$ cat config.mk
export PLATFORM = ihp-sg13g2
export DESIGN_NAME = branch_pc_sequencer
export DESIGN_NICKNAME = d
export VERILOG_FILES = /design/src/rtl/branch_pc_sequencer.sv
export SDC_FILE = /design/constraint.sdc
export NUM_CORES = 1
export LEC_CHECK = 0
export ABC_AREA = 1
export BUFFER_PORTS_ARGS = -buffer_cell sg13g2_buf_1
export CAP_MARGIN = 20
export CORE_MARGIN = 20
export CORE_UTILIZATION = 53
export DETAILED_ROUTE_END_ITERATION = 10
export PLACE_DENSITY = 0.95
export SLEW_MARGIN = 20
export SYNTH_ARGS = -nofsm -noshare
export SYNTH_HDL_FRONTEND = slang
export SYNTH_SLANG_ARGS = --single-unit
$ cat constraint.sdc
create_clock -name clk -period 6 [get_ports clk]
set_clock_uncertainty 0.15 [all_clocks]
set_input_delay 0.3 -clock clk [delete_from_list [all_inputs] [get_ports clk]]
set_output_delay 0.3 -clock clk [all_outputs]
set_load 0.02 [all_outputs]
$ cat src/rtl/branch_pc_sequencer.sv
// Program-counter owner: sequential advance, conditional branch redirect and multi-cycle fetch flush.
// Optional macro BRANCH_STATS_EN adds saturating taken/not-taken branch counters.
module branch_pc_sequencer #(
  parameter int unsigned      WIDTH        = 32,
  parameter logic [WIDTH-1:0] RESET_PC     = '0,
  parameter int unsigned      PC_STEP      = 4,
  parameter int unsigned      FLUSH_CYCLES = 2
) (
  input  logic             clk,
  input  logic             rst,
  input  logic             stall,
  input  logic             br_valid,
  input  logic [1:0]       br_cond,
  input  logic [WIDTH-1:0] br_operand,
  input  logic [WIDTH-1:0] br_target,
  output logic             br_ready,
  output logic [WIDTH-1:0] pc_out,
  output logic             pc_valid,
  output logic             flush,
  output logic             br_taken
`ifdef BRANCH_STATS_EN
  ,
  output logic [31:0]      taken_cnt,
  output logic [31:0]      not_taken_cnt
`endif
);

  localparam logic [1:0] ST_BOOT     = 2'd0;
  localparam logic [1:0] ST_RUN      = 2'd1;
  localparam logic [1:0] ST_REDIRECT = 2'd2;

  localparam int unsigned      CNT_W    = (FLUSH_CYCLES > 1) ? $clog2(FLUSH_CYCLES) : 1;
  localparam logic [CNT_W-1:0] CNT_LOAD = CNT_W'(FLUSH_CYCLES - 1);
  localparam logic [CNT_W-1:0] CNT_ONE  = CNT_W'(1);
  localparam logic [WIDTH-1:0] STEP     = WIDTH'(PC_STEP);

  logic [1:0]       state_q, state_d;
  logic [WIDTH-1:0] pc_q, pc_d;
  logic             pc_valid_q, pc_valid_d;
  logic             flush_q, flush_d;
  logic             br_taken_q, br_taken_d;
  logic [CNT_W-1:0] cnt_q, cnt_d;

  logic cond_met;
  logic accept;

  // Signed tests reduce to sign bit and zero detect; the most negative value counts as less.
  always_comb begin
    cond_met = 1'b0;
    unique case (br_cond)
      2'd0: cond_met = 1'b1;
      2'd1: cond_met = br_operand[WIDTH-1];
      2'd2: cond_met = ~br_operand[WIDTH-1] & (|br_operand);
      2'd3: cond_met = ~(|br_operand);
      default: cond_met = 1'b0;
    endcase
  end

  assign br_ready = (state_q == ST_RUN) & ~stall;
  assign accept   = br_valid & br_ready;

  always_comb begin
    state_d    = state_q;
    pc_d       = pc_q;
    pc_valid_d = pc_valid_q;
    flush_d    = flush_q;
    br_taken_d = 1'b0;
    cnt_d      = cnt_q;
    case (state_q)
      ST_BOOT: begin
        pc_valid_d = 1'b1;
        state_d    = ST_RUN;
      end
      ST_RUN: begin
        if (!stall) begin
          if (accept && cond_met) begin
            pc_d       = br_target;
            br_taken_d = 1'b1;
            flush_d    = 1'b1;
            cnt_d      = CNT_LOAD;
            state_d    = ST_REDIRECT;
          end else begin
            pc_d = pc_q + STEP;
          end
        end
      end
      ST_REDIRECT: begin
        // Counter runs regardless of stall so flush length is fixed.
        if (cnt_q == '0) begin
          flush_d = 1'b0;
          state_d = ST_RUN;
        end else begin
          cnt_d = cnt_q - CNT_ONE;
        end
      end
      default: state_d = ST_BOOT;
    endcase
  end

  always_ff @(posedge clk or posedge rst) begin
    if (rst) begin
      state_q    <= ST_BOOT;
      pc_q       <= RESET_PC;
      pc_valid_q <= 1'b0;
      flush_q    <= 1'b0;
      br_taken_q <= 1'b0;
      cnt_q      <= '0;
    end else begin
      state_q    <= state_d;
      pc_q       <= pc_d;
      pc_valid_q <= pc_valid_d;
      flush_q    <= flush_d;
      br_taken_q <= br_taken_d;
      cnt_q      <= cnt_d;
    end
  end

  assign pc_out   = pc_q;
  assign pc_valid = pc_valid_q;
  assign flush    = flush_q;
  assign br_taken = br_taken_q;

`ifdef BRANCH_STATS_EN
  logic [31:0] taken_cnt_q, taken_cnt_d;
  logic [31:0] not_taken_cnt_q, not_taken_cnt_d;

  always_comb begin
    taken_cnt_d     = taken_cnt_q;
    not_taken_cnt_d = not_taken_cnt_q;
    if (accept) begin
      if (cond_met) begin
        if (taken_cnt_q != '1) taken_cnt_d = taken_cnt_q + 32'd1;
      end else begin
        if (not_taken_cnt_q != '1) not_taken_cnt_d = not_taken_cnt_q + 32'd1;
      end
    end
  end

  always_ff @(posedge clk or posedge rst) begin
    if (rst) begin
      taken_cnt_q     <= '0;
      not_taken_cnt_q <= '0;
    end else begin
      taken_cnt_q     <= taken_cnt_d;
      not_taken_cnt_q <= not_taken_cnt_d;
    end
  end

  assign taken_cnt     = taken_cnt_q;
  assign not_taken_cnt = not_taken_cnt_q;
`endif

endmodule

# After elaboration in Yosys (flattened, before gate mapping)
# Cells that the tools add are included.
word_totals:
  register_bits: 38
  inputBits: 70
  out_inout_bits: 36
  word_cells: 46
classes:
  n_eq_ne: 8
  bitwise: 6
  add_sub_neg: 2
  n_mux: 15
  n_reduce_logical: 9
ops:
  columns: ["op", "count"]
  rows:
  - ["$add A32 B3 Y32 const B", 1]
  - ["$mux W32", 1]
  - ["$reduce_or A32 Y1", 1]
  - ["$mux W1", 7]
  - ["$eq A2 B2 Y1 const B", 3]
  - ["$mux W2", 3]
  - ["$pmux W2 S3", 1]
  - ["$reduce_and A3 Y1", 2]
  - ["$eq A2 B1 Y1 const B", 2]
  - ["$logic_not A2 Y1", 2]
  - ["$ne A2 B2 Y1 const B", 2]
  - ["$pmux W1 S2", 2]
  - ["$pmux W1 S4", 1]
  - ["$reduce_and A4 Y1", 1]
  - ["$and A1 B1 Y1", 3]
  - ["$not A1 Y1", 3]
  - ["$ne A2 B1 Y1 const B", 1]
  - ["$reduce_and A2 Y1", 1]
  - ["$reduce_bool A2 Y1", 1]
  - ["$logic_and A1 B1 Y1", 1]
  - ["$sub A1 B1 Y1 const B", 1]

# Depth between registers and ports, before layout
# Gate-level depths: netlist of the first run.
logic_depth:
  word_depth: 7
  depth_mapped: 13

# Least setup slack after synthesis of the first run
# No wires, ideal clock.
synth_path:
  path_kind: "register to register"
  from: "register pc_q[2] (netlist: pc_out[2])"
  to: "register pc_q[31] (netlist: pc_out[31])"
  setup_ps: 119
  synth_period_minus_slack_ps: 2076
  path_buffers: 0
  stages_incl_launch_ff: 14
  arrival_time_ps: 1807
  required_ps: 5731
  path_slack_ps: 3924
  path_cell_list: "dfrbpq_1 -> nand2_2 -> nor3_2 -> nand4_1 -> nor3_2 -> nand4_1 -> nor3_2 -> nand4_1 -> nor3_2 -> nand2_1 -> nand2_1 -> nand3_1 -> nand2_1 -> nand2_1"
synth_via:
  elab_chain_cells: 2
synth_rtl:
  columns: ["item", "line", "source"]
  rows:
  - ["from (decl)", "38", "logic [WIDTH-1:0] pc_q, pc_d;"]
  - ["from (signal assigned)", "110", "pc_q <= pc_d;"]
  - ["$add A32 B3 Y32", "83", "pc_d = pc_q + STEP;"]
  - ["$mux W32", "76", "if (accept && cond_met) begin"]
# No other way between the ends.
# A chain may end at the register's enable or synchronous reset.

# Worst setup path in the final report of the first run
# Same ends and word-level chain as after synthesis.

==> results of run 1 <==
## power breakdown
| part | internal [mW] | switching [mW] | total (mW) |
|---|---|---|---|
| Clock | 0.0559 | 0.0557 | 0.112 |
| Combinational | 0.109 | 0.187 | 0.297 |
| Sequential | 0.472 | 0.0575 | 0.530 |
| Total | 0.637 | 0.301 | 0.938 |
## routing by layer
layer	track usage (%)	share of wire [%]	vias up
Metal5	0	0	-
Metal2	22.4	51	1057
Metal3	12.7	44	90
Metal4	0	4.5	0
Metal1	-	-	1251
## registers in the layout, summed over array words and instances, names as in the netlist
register	flops
cnt_q	1
flush	1
pc_valid	1
br_taken	1
pc_out	32
state_q	2
## synthesized netlist by cell type, drive strengths merged
cell,instances
nand2b,7
a21oi,23
nor3,8
a21o,9
buf,13
or4,1
xor2,1
nor4,6
nand2,43
and3,1
nand4,4
nor2b,2
dfrbpq,38
nand3b,2
nor2,11
a22oi,6
or2,2
inv,36
xnor2,9
mux2,2
nand3,11
o21ai,52
## kinds of logic (layout without fill, tap and decap cells)
kind of cell           count (synthesis)  after routing  share of synthesized area [%]
multiplexers                           2              2                          0.889
XOR/XNOR                              10             10                           3.56
flip-flops                            38             38                           45.6
buffers and inverters                 49            174                           7.78
AND/OR/NAND/NOR                       98             98                           21.1
AO/OA/AOI/OAI                         90             90                           21.1
## area by class of cell
class | instances | area, um^2
fill | 356 | 2240
clock inverter | 2 | 10.9
inverter | 36 | 196
clock buffer | 9 | 131
sequential | 38 | 1860
timing repair buffer | 127 | 922
multi-input combinational | 200 | 1900
## worst max-delay path, stage by stage (launching register included)
cell and delay [ns]:
dfrbpq_1 0.23, nand2_2 0.11, nor3_2 0.11, nand4_1 0.24, nor3_2 0.18, nand4_1 0.27, nor3_2 0.23, nand4_1 0.32
nor3_2 0.19, nand2_1 0.08, nand2_1 0.04, nand3_1 0.07, nand2_1 0.05, nand2_1 0.04
## per-stage QoR
stage	util (%)	instance area [um^2]	cells	total power, mW	hold WS, ns
2_1_floorplan	-	4080	287	0.718	0.146
3_3_place_gp	67.2	4880	401	0.816	0.121
3_5_place_dp	67.2	4880	401	0.831	0.127
4_1_cts	69.2	5020	412	0.945	0.109
5_1_grt	69.2	5020	412	0.991	0.101
6_report	69.2	5020	412	0.938	0.122
## how the worst max path moves through the flow
stage                                from                     end  slack, ns  depth (start not counted)
finish              pc_out[2]$_DFFE_PP0P_  pc_out[31]$_DFFE_PP0P_       3.57                         13
global route        pc_out[2]$_DFFE_PP0P_  pc_out[31]$_DFFE_PP0P_       3.32                         13
CTS                 pc_out[2]$_DFFE_PP0P_  pc_out[31]$_DFFE_PP0P_       3.58                         13
detailed placement  pc_out[2]$_DFFE_PP0P_  pc_out[31]$_DFFE_PP0P_       3.59                         13
global placement    pc_out[2]$_DFFE_PP0P_  pc_out[31]$_DFFE_PP0P_       3.77                         13
floorplan           pc_out[2]$_DFFE_PP0P_  pc_out[31]$_DFFE_PP0P_       3.92                         13
==> key figures, run 1 <==
Finish
  • Nets: 482
  • Antenna cells: 0
  • Leading cell type in the layout, fill and taps excluded: buf_1
  • Share of cells above drive strength 1: about 3.6%
  • Layout area overhead: 23.1%
  • Commonest cells after routing, fill and taps aside: buf_1 (127), o21ai_1 (52), nand2_1 (41), inv_1 (38), dfrbpq_1 (38)

Clock network
  • CTS Root Cell: buf_4
  • Hold buffers post-CTS: 0
  • Clock transition at path regs: 0.04 ns
  • H-tree levels: 3
  • CTS resizes: 0
  • Worst skew pair latency: roughly 0.22 ns
  • Setup Buffers After CTS: 0
  • CTS tree: done
  • Clock Path Buffers: 2
  • Clock sink count: 38
  • Cts bufs inserted: 9

Yosys
  • #FFs+latches synth: 38
  • Area leader, netlist: dfrbpq_1
  • Post-Synthesis Cells: 287
  • Synth area leaders: dfrbpq_1 (46%), o21ai_1 (12%), nand2_1 (7.3%), a21oi_1 (5.1%), inv_1 (4.8%)
  • Mean Syn Cell Area: around 14 um^2
  • Mapped Nets: between 300 and 400
  • Post-synth cell types: 27
  • Warnings, synthesis: 1
  • Share of the synthesized area in the top cell type: approximately 46%
  • Post-Syn Area: ~4000 um^2
  • Sequential-to-total area share from yosys stat: roughly 46%

Timing
  • Final Hold Vio Count: 0
  • Min cycle time layout: around 2.4 ns
  • Max-fanout violation count: 0
  • Worst slew pin tran: around 0.36 ns
  • RSZ-0062 raised after global routing: false
  • Max-slew violations: 0
  • Fin crit share: between 40% and 50%
  • FMAX: 411 MHz
  • Worst setup margin: ~3.6 ns
  • Total Neg Setup Slack: 0 ns
  • Setup violators final: 0
  • Relative slew slack: a little under nine tenths

Place
  • Pre-CTS WS: around 3.6 ns
  • Hpwl dp: ~8400 um
  • Port bufs: 105
  • Gpl congestion: 0.654

Critical path
  • R2R cell count: 13
  • Worst r2r src: pc_out[2]$_DFFE_PP0P_
  • FF-to-FF setup slack: approximately 3.6 ns
  • Reg2reg end: pc_out[31]$_DFFE_PP0P_
  • Crit path kind: reg2reg
  • CP max FO: 6
  • Crit path required time: about 6 ns
  • Crit path DAT: approximately 2.4 ns
  • Crit start category: register
  • Crit. End Element: register

Floorplan
  • Num rows: 22
  • Die Span X: about 130 um
  • Initial core utilization: a little under three fifths
  • Core Footprint: around 7300 um^2
  • Top-level I/O count: roughly 110
  • DIE HEIGHT: roughly 130 um
  • Die area: between 15000 and 20000 um^2
  • N_taps: 0

Global route
  • Largest net degree at the start of global routing: 9
  • GR Util All Layers: 8.50%
  • Vias in the first global route: roughly 2300
  • Global-route wire length before repair: around 15000 um
  • Grt ovf: 0
  • Initial antenna violation count: 0

Job
  • MaxCap Viol Count: 0

Route
  • Wl on Metal2: roughly 5100 um
  • DRT antenna net count: 0
  • Wire length on Metal3: 4350 um
  • Routed wire per std cell: roughly 24 um
  • Via count: 2398
  • Vias/cell: ~5.8
  • Number of DRC markers in iteration 0: ~150
  • Residual DRC: 0
  • DRT Pass-1 Iters: 4
  • Metal4 routed WL: 442 um
  • Final wirelength: approximately 9900 um

Min path
  • Worst hold start: br_target[1]
  • Min-Delay Path Class: in2reg
  • Hold path endpoint: pc_out[1]$_DFFE_PP0P_
  • Hold path cells: 2

Power and ir drop
  • P_leak: about 170 nW
  • PD cells: between 150 and 200 nW/um^2
  • Maximum VDD drop: approximately 1700 uV

Run status
  • Outcome: completed
No activity file was read; power rests on OpenSTA's default activity.
==> inputs of run 2 (changes only) <==
--- a/config.mk
+++ b/config.mk
@@ -9,9 +9,9 @@
 export BUFFER_PORTS_ARGS = -buffer_cell sg13g2_buf_1
 export CAP_MARGIN = 20
 export CORE_MARGIN = 20
-export CORE_UTILIZATION = 53
+export CORE_UTILIZATION = 45
 export DETAILED_ROUTE_END_ITERATION = 10
-export PLACE_DENSITY = 0.95
+export PLACE_DENSITY = 0.86
 export SLEW_MARGIN = 20
 export SYNTH_ARGS = -nofsm -noshare
 export SYNTH_HDL_FRONTEND = slang
==> constraint.sdc (replaced) <==
create_clock -name clk -period 2.1 [get_ports clk]
set_clock_uncertainty 0.15 [all_clocks]
set_input_delay 0.105 -clock clk [delete_from_list [all_inputs] [get_ports clk]]
set_output_delay 0.105 -clock clk [all_outputs]
set_load 0.02 [all_outputs]
==> run 2 against run 1 <==
  * Sequential share of layout area shrank 3.8 points
  * Hold slack lost 0.11 ns
  * Largest power group unchanged
  * Clock power grew to 2.9 times the previous value
==> key figures, run 2 (same netlist as run 1, synthesis figures left out) <==
Critical path
  • CP max-delay cell: dfrbpq_2
  • Worst r2r src: pc_out[3]$_DFFE_PP0P_
  • Crit. End Element: register
  • Buffers & Inverters on Critical Path: 3
  • Max incr delay on CP: about 0.21 ns
  • FF-to-FF setup slack: around 0.14 ns
  • Cell mode on critical path: nor3_2
  • Crit path required time: a little over 2 ns
  • Crit path kind: reg2reg
  • Crit start category: register
  • CP max FO: 5
  • Crit path DAT: approximately 1.9 ns
  • Reg2reg end: pc_out[29]$_DFFE_PP0P_
  • Worst path cell trace: nand2_2 -> nor3_2 -> nand4_1 -> nor3_2 -> nand4_1 -> nor3_2 -> nand4_1 -> buf_4 -> nor3_2 -> buf_1 -> inv_1 -> a21oi_1 -> o21ai_1
  • CP top delay family: simple AND/OR/NAND/NOR gates
  • R2R cell count: 13

Clock network
  • Clock transition at path regs: roughly 0.04 ns
  • Worst skew pair latency: 0.22 ns
  • Clock Path Buffers: 2
  • Clock sink count: 38
  • CTS Root Cell: buf_4
  • Cts bufs inserted: 9
  • CTS tree: done
  • H-tree levels: 3

Floorplan
  • Core Footprint: around 8600 um^2
  • Num rows: 24
  • DIE HEIGHT: ~140 um
  • Die area: about 18000 um^2
  • Initial core utilization: between 40% and 50%
  • Die Span X: between 100 and 150 um
  • Top-level I/O count: about 110
  • N_taps: 0

Place
  • Gpl congestion: 0.640
  • Port bufs: about 110
  • Placed cell count: 408
  • Pre-CTS WS: around 0.11 ns
  • Hpwl dp: roughly 8500 um

Route
  • Residual DRC: 0
  • Via count: about 2600
  • DRT antenna net count: 0
  • Routed wire per std cell: around 24 um
  • Number of DRC markers in iteration 0: around 190
  • Final wirelength: 10900 um
  • Vias/cell: about 5.6
  • DRT Pass-1 Iters: 4

Timing
  • Worst setup margin: 0.140 ns
  • FMAX: a little over 500 MHz
  • Min cycle time layout: 1.96 ns
  • Worst slew pin tran: 0.248 ns
  • Max-fanout violation count: 0
  • Max-slew violations: 0
  • Total Neg Setup Slack: 0 ns
  • Final Hold Vio Count: 0
  • Relative slew slack: about nine tenths
  • Fin crit share: between 90% and 100%
  • Setup violators final: 0

Power and ir drop
  • PD cells: between 400 and 500 nW/um^2
  • Maximum VDD drop: 4650 uV
  • P_leak: 219 nW

Job
  • MaxCap Viol Count: 0

Finish
  • Share of cells above drive strength 1: 4.17%
  • Number of flip-flops in the largest register: 32
  • Area occupied by multi-input gates: about 1900 um^2
  • Antenna cells: 0
  • Nets: 526
  • Commonest cells after routing, fill and taps aside: buf_1 (142), o21ai_1 (52), nand2_1 (41), inv_1 (38), dfrbpq_1 (36)
  • Leading cell type in the layout, fill and taps excluded: buf_1
  • Final core occ: about two thirds
  • Final Non-Filler Cells: approximately 460
  • Layout area overhead: 37.2%
  • Layout filler cell count: 460
  • FF+latch area: 1870 um^2

Global route
  • Initial antenna violation count: 0
  • Largest net degree at the start of global routing: 9
  • Global-route wire length before repair: 16500 um
  • GR Util All Layers: between 8 and 9%
  • Vias in the first global route: approximately 2600
  • Grt ovf: 0

Run status
  • Outcome: completed

Min path
  • Hold path cells: 4
  • Worst hold start: br_target[15]
  • Min-Delay Path Class: in2reg
  • Hold path endpoint: pc_out[15]$_DFFE_PP0P_
run 2: cell count changes in the layout (fill, tap and decap cells not counted):
| cell | delta |
|---|---|
| dfrbpq_2 | +2 |
| buf_1 | +15 |
| buf_2 | +1 |
| buf_4 | +1 |
| dfrbpq_1 | -2 |
| dlygate4sd3_1 | +27 |
run 2: where the power goes:
part | internal [mW] | switching, mW
Clock | 0.160 | 0.162
Sequential | 1.35 | 0.160
Combinational | 0.346 | 0.547
Total | 1.86 | 0.869
run 2: worst min-delay path, cell delays in order:
cell     delay (ns)
buf_1          0.05
o21ai_1        0.06
a21oi_1        0.05
a21o_1         0.07
run 2: layout make-up:
| cell class | count | share of cell area, % |
|---|---|---|
| repair buffers | 171 | 26.7 |
| multi-input cells | 200 | 34.0 |
| clock inverters | 2 | 0.194 |
| clock buffers | 9 | 2.33 |
| inverters | 36 | 3.50 |
| flip-flops and latches | 38 | 33.3 |
run 2: worst max path at each step:
stage,cells past startpoint,slack [ns],end,from
2_1_floorplan,13,0.02,pc_out[31]$_DFFE_PP0P_,pc_out[2]$_DFFE_PP0P_
3_3_place_gp,13,0.17,pc_out[31]$_DFFE_PP0P_,pc_out[2]$_DFFE_PP0P_
3_5_place_dp,13,0.11,pc_out[31]$_DFFE_PP0P_,pc_out[2]$_DFFE_PP0P_
4_1_cts,13,0.08,pc_out[31]$_DFFE_PP0P_,pc_out[2]$_DFFE_PP0P_
5_1_grt,14,-0.05,pc_out[31]$_DFFE_PP0P_,pc_out[3]$_DFFE_PP0P_
6_report,13,0.14,pc_out[29]$_DFFE_PP0P_,pc_out[3]$_DFFE_PP0P_
run 2: timing repair:
item | CTS | global route
endpoints found under the hold margin | 27 | 0
setup buffers | 0 | 10
endpoints found under the setup margin | 0 | 10
hold buffers | 27 | 0
gates resized for setup | 0 | 3
run 2: routing by layer:
metal | share of wire, % | wire (um) | global-route usage, % | up-vias
Metal1 | - | - | - | 1339
Metal2 | 54 | 5850 | 21.5 | 1157
Metal3 | 43 | 4670 | 12.6 | 67
Metal4 | 3.2 | 343 | 0.157 | 0
Metal5 | 0 | 0 | 0 | -
run 2: through the flow:
| stage | cell area, um^2 | hold slack, ns | power [mW] |
|---|---|---|---|
| after floorplan | 4080 | 0.0863 | 2.05 |
| after global placement | 4930 | 0.122 | 2.34 |
| after detailed placement | 4930 | 0.127 | 2.38 |
| after CTS | 5520 | 0.00129 | 2.73 |
| after global routing | 5600 | 0.0128 | 2.88 |
| final | 5600 | 0.0144 | 2.73 |
==> inputs of run 3 (changes only) <==
--- a/config.mk
+++ b/config.mk
@@ -5,13 +5,12 @@
 export SDC_FILE = /design/constraint.sdc
 export NUM_CORES = 1
 export LEC_CHECK = 0
-export ABC_AREA = 1
 export BUFFER_PORTS_ARGS = -buffer_cell sg13g2_buf_1
 export CAP_MARGIN = 20
 export CORE_MARGIN = 20
-export CORE_UTILIZATION = 45
+export CORE_UTILIZATION = 30
 export DETAILED_ROUTE_END_ITERATION = 10
-export PLACE_DENSITY = 0.86
+export PLACE_DENSITY = 0.63
 export SLEW_MARGIN = 20
 export SYNTH_ARGS = -nofsm -noshare
 export SYNTH_HDL_FRONTEND = slang
==> run 3 against run 2 <==
  * Cell count is 3.1% lower
  * Routed wire length increased by 7.1%
  * Register-to-register slack improved by 0.11 ns
  * Die area up 41%
  * Via count up 2.0%
  * First-iteration DRC count decreased by 32%
  * Hold slack got worse by 0.0056 ns
  * Count of clock-buffer cells in the layout did not move
  * Largest power group unchanged
==> key figures, run 3 <==
Floorplan
  • Initial core utilization: between 30 and 40%
  • Die Span X: ~160 um
  • DIE HEIGHT: between 150 and 200 um
  • N_taps: 0
  • Num rows: 31
  • Die area: around 26000 um^2
  • Core Footprint: 14100 um^2
  • Top-level I/O count: approximately 110

Global route
  • Grt ovf: 0
  • Initial antenna violation count: 0
  • Global-route wire length before repair: ~18000 um
  • GR Util All Layers: 6.19%
  • Largest net degree at the start of global routing: 9
  • Vias in the first global route: 2757

Timing
  • Total Neg Setup Slack: 0 ns
  • Worst slew pin tran: about 0.38 ns
  • RSZ-0062 raised after global routing: false
  • Min cycle time layout: ~1.8 ns
  • Final Hold Vio Count: 0
  • Worst setup margin: 0.254 ns
  • Max-slew violations: 0
  • Final Hold Slack: about 0.009 ns
  • FMAX: between 500 and 600 MHz
  • Fin crit share: between 80% and 90%
  • Relative slew slack: between 80% and 90%
  • Max-fanout violation count: 0
  • Setup violators final: 0

Power and ir drop
  • Seq pwr share: between 50 and 60%
  • P_leak: 548 nW
  • Power Internal: around 1.7 mW
  • Net Sw Power: between 700 and 800 uW
  • Maximum VDD drop: about 7000 uV
  • Clock share of power: between 10 and 15%
  • Tot Pwr: 2.44 mW
  • Switch share: around a third
  • PD cells: between 400 and 500 nW/um^2
  • Logic pwr share: about a third

Place
  • Port bufs: between 100 and 150
  • Pre-CTS WS: 0.281 ns
  • Hpwl dp: 9460 um
  • Gpl congestion: 0.609
  • Placed inst area: 5090 um^2

Finish
  • Number of flip-flops in the largest register: 32
  • Layout area overhead: 30.9%
  • Leading cell type in the layout, fill and taps excluded: buf_1
  • Antenna cells: 0
  • Commonest cells after routing, fill and taps aside: buf_1 (137), nand3_1 (47), dfrbpq_1 (38), dlygate4sd3_1 (29), nand2_1 (25)
  • Finished Cell Area: roughly 5700 um^2
  • Layout filler cell count: slightly above 900
  • Share of cells above drive strength 1: approximately 2.7%
  • Nets: 512

Yosys
  • Sequential-to-total area share from yosys stat: a little over two fifths
  • #FFs+latches synth: 38
  • Mapped Nets: approximately 350
  • Post-Syn Area: ~4400 um^2
  • Post-synth cell types: 30
  • Synth area leaders: dfrbpq_1 (43%), nand3_1 (9.8%), or4_1 (6.0%), nand2_1 (4.2%), nand4_1 (4.0%)
  • Post-synth top cells: nand3_1 (47), dfrbpq_1 (38), nand2_1 (25)
  • Most common flop cell mapped by yosys: dfrbpq_1
  • Most numerous cell in the Yosys netlist: nand3_1
  • Warnings, synthesis: 1
  • Share of the synthesized area in the top cell type: a little over two fifths
  • Area leader, netlist: dfrbpq_1
  • Post-Synthesis Cells: 284
  • Mean Syn Cell Area: around 15 um^2

Route
  • Metal4 routed WL: around 220 um
  • DRT Pass-1 Iters: 6
  • Residual DRC: 0
  • DRT antenna net count: 0
  • Final wirelength: 11600 um
  • Wire length on Metal3: around 5600 um
  • Routed wire per std cell: 26.3 um
  • Wl on Metal2: approximately 5800 um
  • Via count: ~2600
  • Number of DRC markers in iteration 0: approximately 130
  • Top sig layer: Metal4
  • Vias/cell: 5.92

Critical path
  • Crit path required time: 2.06 ns
  • Worst path cell trace: and3_1 -> and4_1 -> nand4_1 -> or2_1 -> or4_1 -> nand4_1
  • Crit. End Element: register
  • CP max-delay cell: nand4_1
  • CP max FO: 8
  • Worst r2r src: pc_out[2]$_DFFE_PP0P_
  • Crit path DAT: 1.81 ns
  • Crit path from: pc_out[2]$_DFFE_PP0P_
  • Crit path kind: reg2reg
  • Cell mode on critical path: nand4_1
  • Crit start category: register
  • CP top delay family: simple AND/OR/NAND/NOR gates
  • Max incr delay on CP: around 0.37 ns
  • Buffers & Inverters on Critical Path: 0

Clock network
  • CTS Root Cell: buf_4
  • Clock transition at path regs: ~0.040 ns
  • Setup Buffers After CTS: 0
  • CTS tree: done
  • Clock sink count: 38
  • Clock Path Buffers: 2
  • Worst skew pair latency: between 0.2 and 0.25 ns
  • CTS resizes: 0
  • Cts bufs inserted: 9
  • H-tree levels: 3

Job
  • MaxCap Viol Count: 0

Run status
  • Outcome: completed

Min path
  • Min-Delay Path Class: in2async
==> run 3: power by group through the flow <==
stage	Combinational, mW	Sequential (mW)	Clock, mW
after detailed placement	0.741	1.35	0
after floorplan	0.427	1.42	0
after global placement	0.723	1.34	0
after global routing	0.852	1.36	0.370
after CTS	0.775	1.34	0.341
final	0.768	1.34	0.337
==> run 3: layer usage <==
layer / track usage, % / up-vias
Metal1: - / 1392
Metal2: 15.0 / 1182
Metal3: 10.2 / 41
Metal4: 0.105 / 0
Metal5: 0 / -
==> run 3: path summary, 6_finish.rpt <==
path	to	slack (ns)	cells after the start
worst max-delay path	pc_out[31]$_DFFE_PP0P_	0.25	6
worst min-delay path	pc_out[1]$_DFFE_PP0P_	0.009	2
worst min register to register	pc_valid$_DFFE_PP0P_	0.13	2
min in group clk	pc_out[25]$_DFFE_PP0P_	0.01	4
max in group asynchronous	pc_out[14]$_DFFE_PP0P_	1.26	4
worst max register to register	pc_out[31]$_DFFE_PP0P_	0.25	6
==> run 3: area by class of cell <==
cell class                 instances  area [um^2]  share of cell area (%)
sequential                        38         1860                    32.7
clock inverter                     2         10.9                   0.191
clock buffer                       9          131                    2.29
timing repair buffer             166         1470                    25.7
inverter                          21          129                    2.26
multi-input combinational        206         2100                    36.9
==> run 3: cell families after synthesis <==
kind of cell,share of synthesized area (%)
DFF,42.7
and+or+nand+nor,37.0
buffers and inverters,9.04
AOI/OAI and AO/OA,8.73
muxes,2.50
==> run 3: through the flow <==
step,utilization (%),cells
floorplan,-,284
global placement,36.2,402
detailed placement,36.2,402
CTS,40.4,441
global route,40.5,442
finish,40.5,442
==> run 3: what timing repair did <==
action | in CTS | in global routing
endpoints found under the hold margin | 28 | 1
hold buffers | 28 | 1
setup endpoints to repair | 0 | 0
==> run 3: worst reg2reg max path, stage delays in order, from the launching register on <==
cell and delay [ns]:
dfrbpq_1 0.27, and3_1 0.23, and4_1 0.30, nand4_1 0.37
or2_1 0.20, or4_1 0.16, nand4_1 0.04
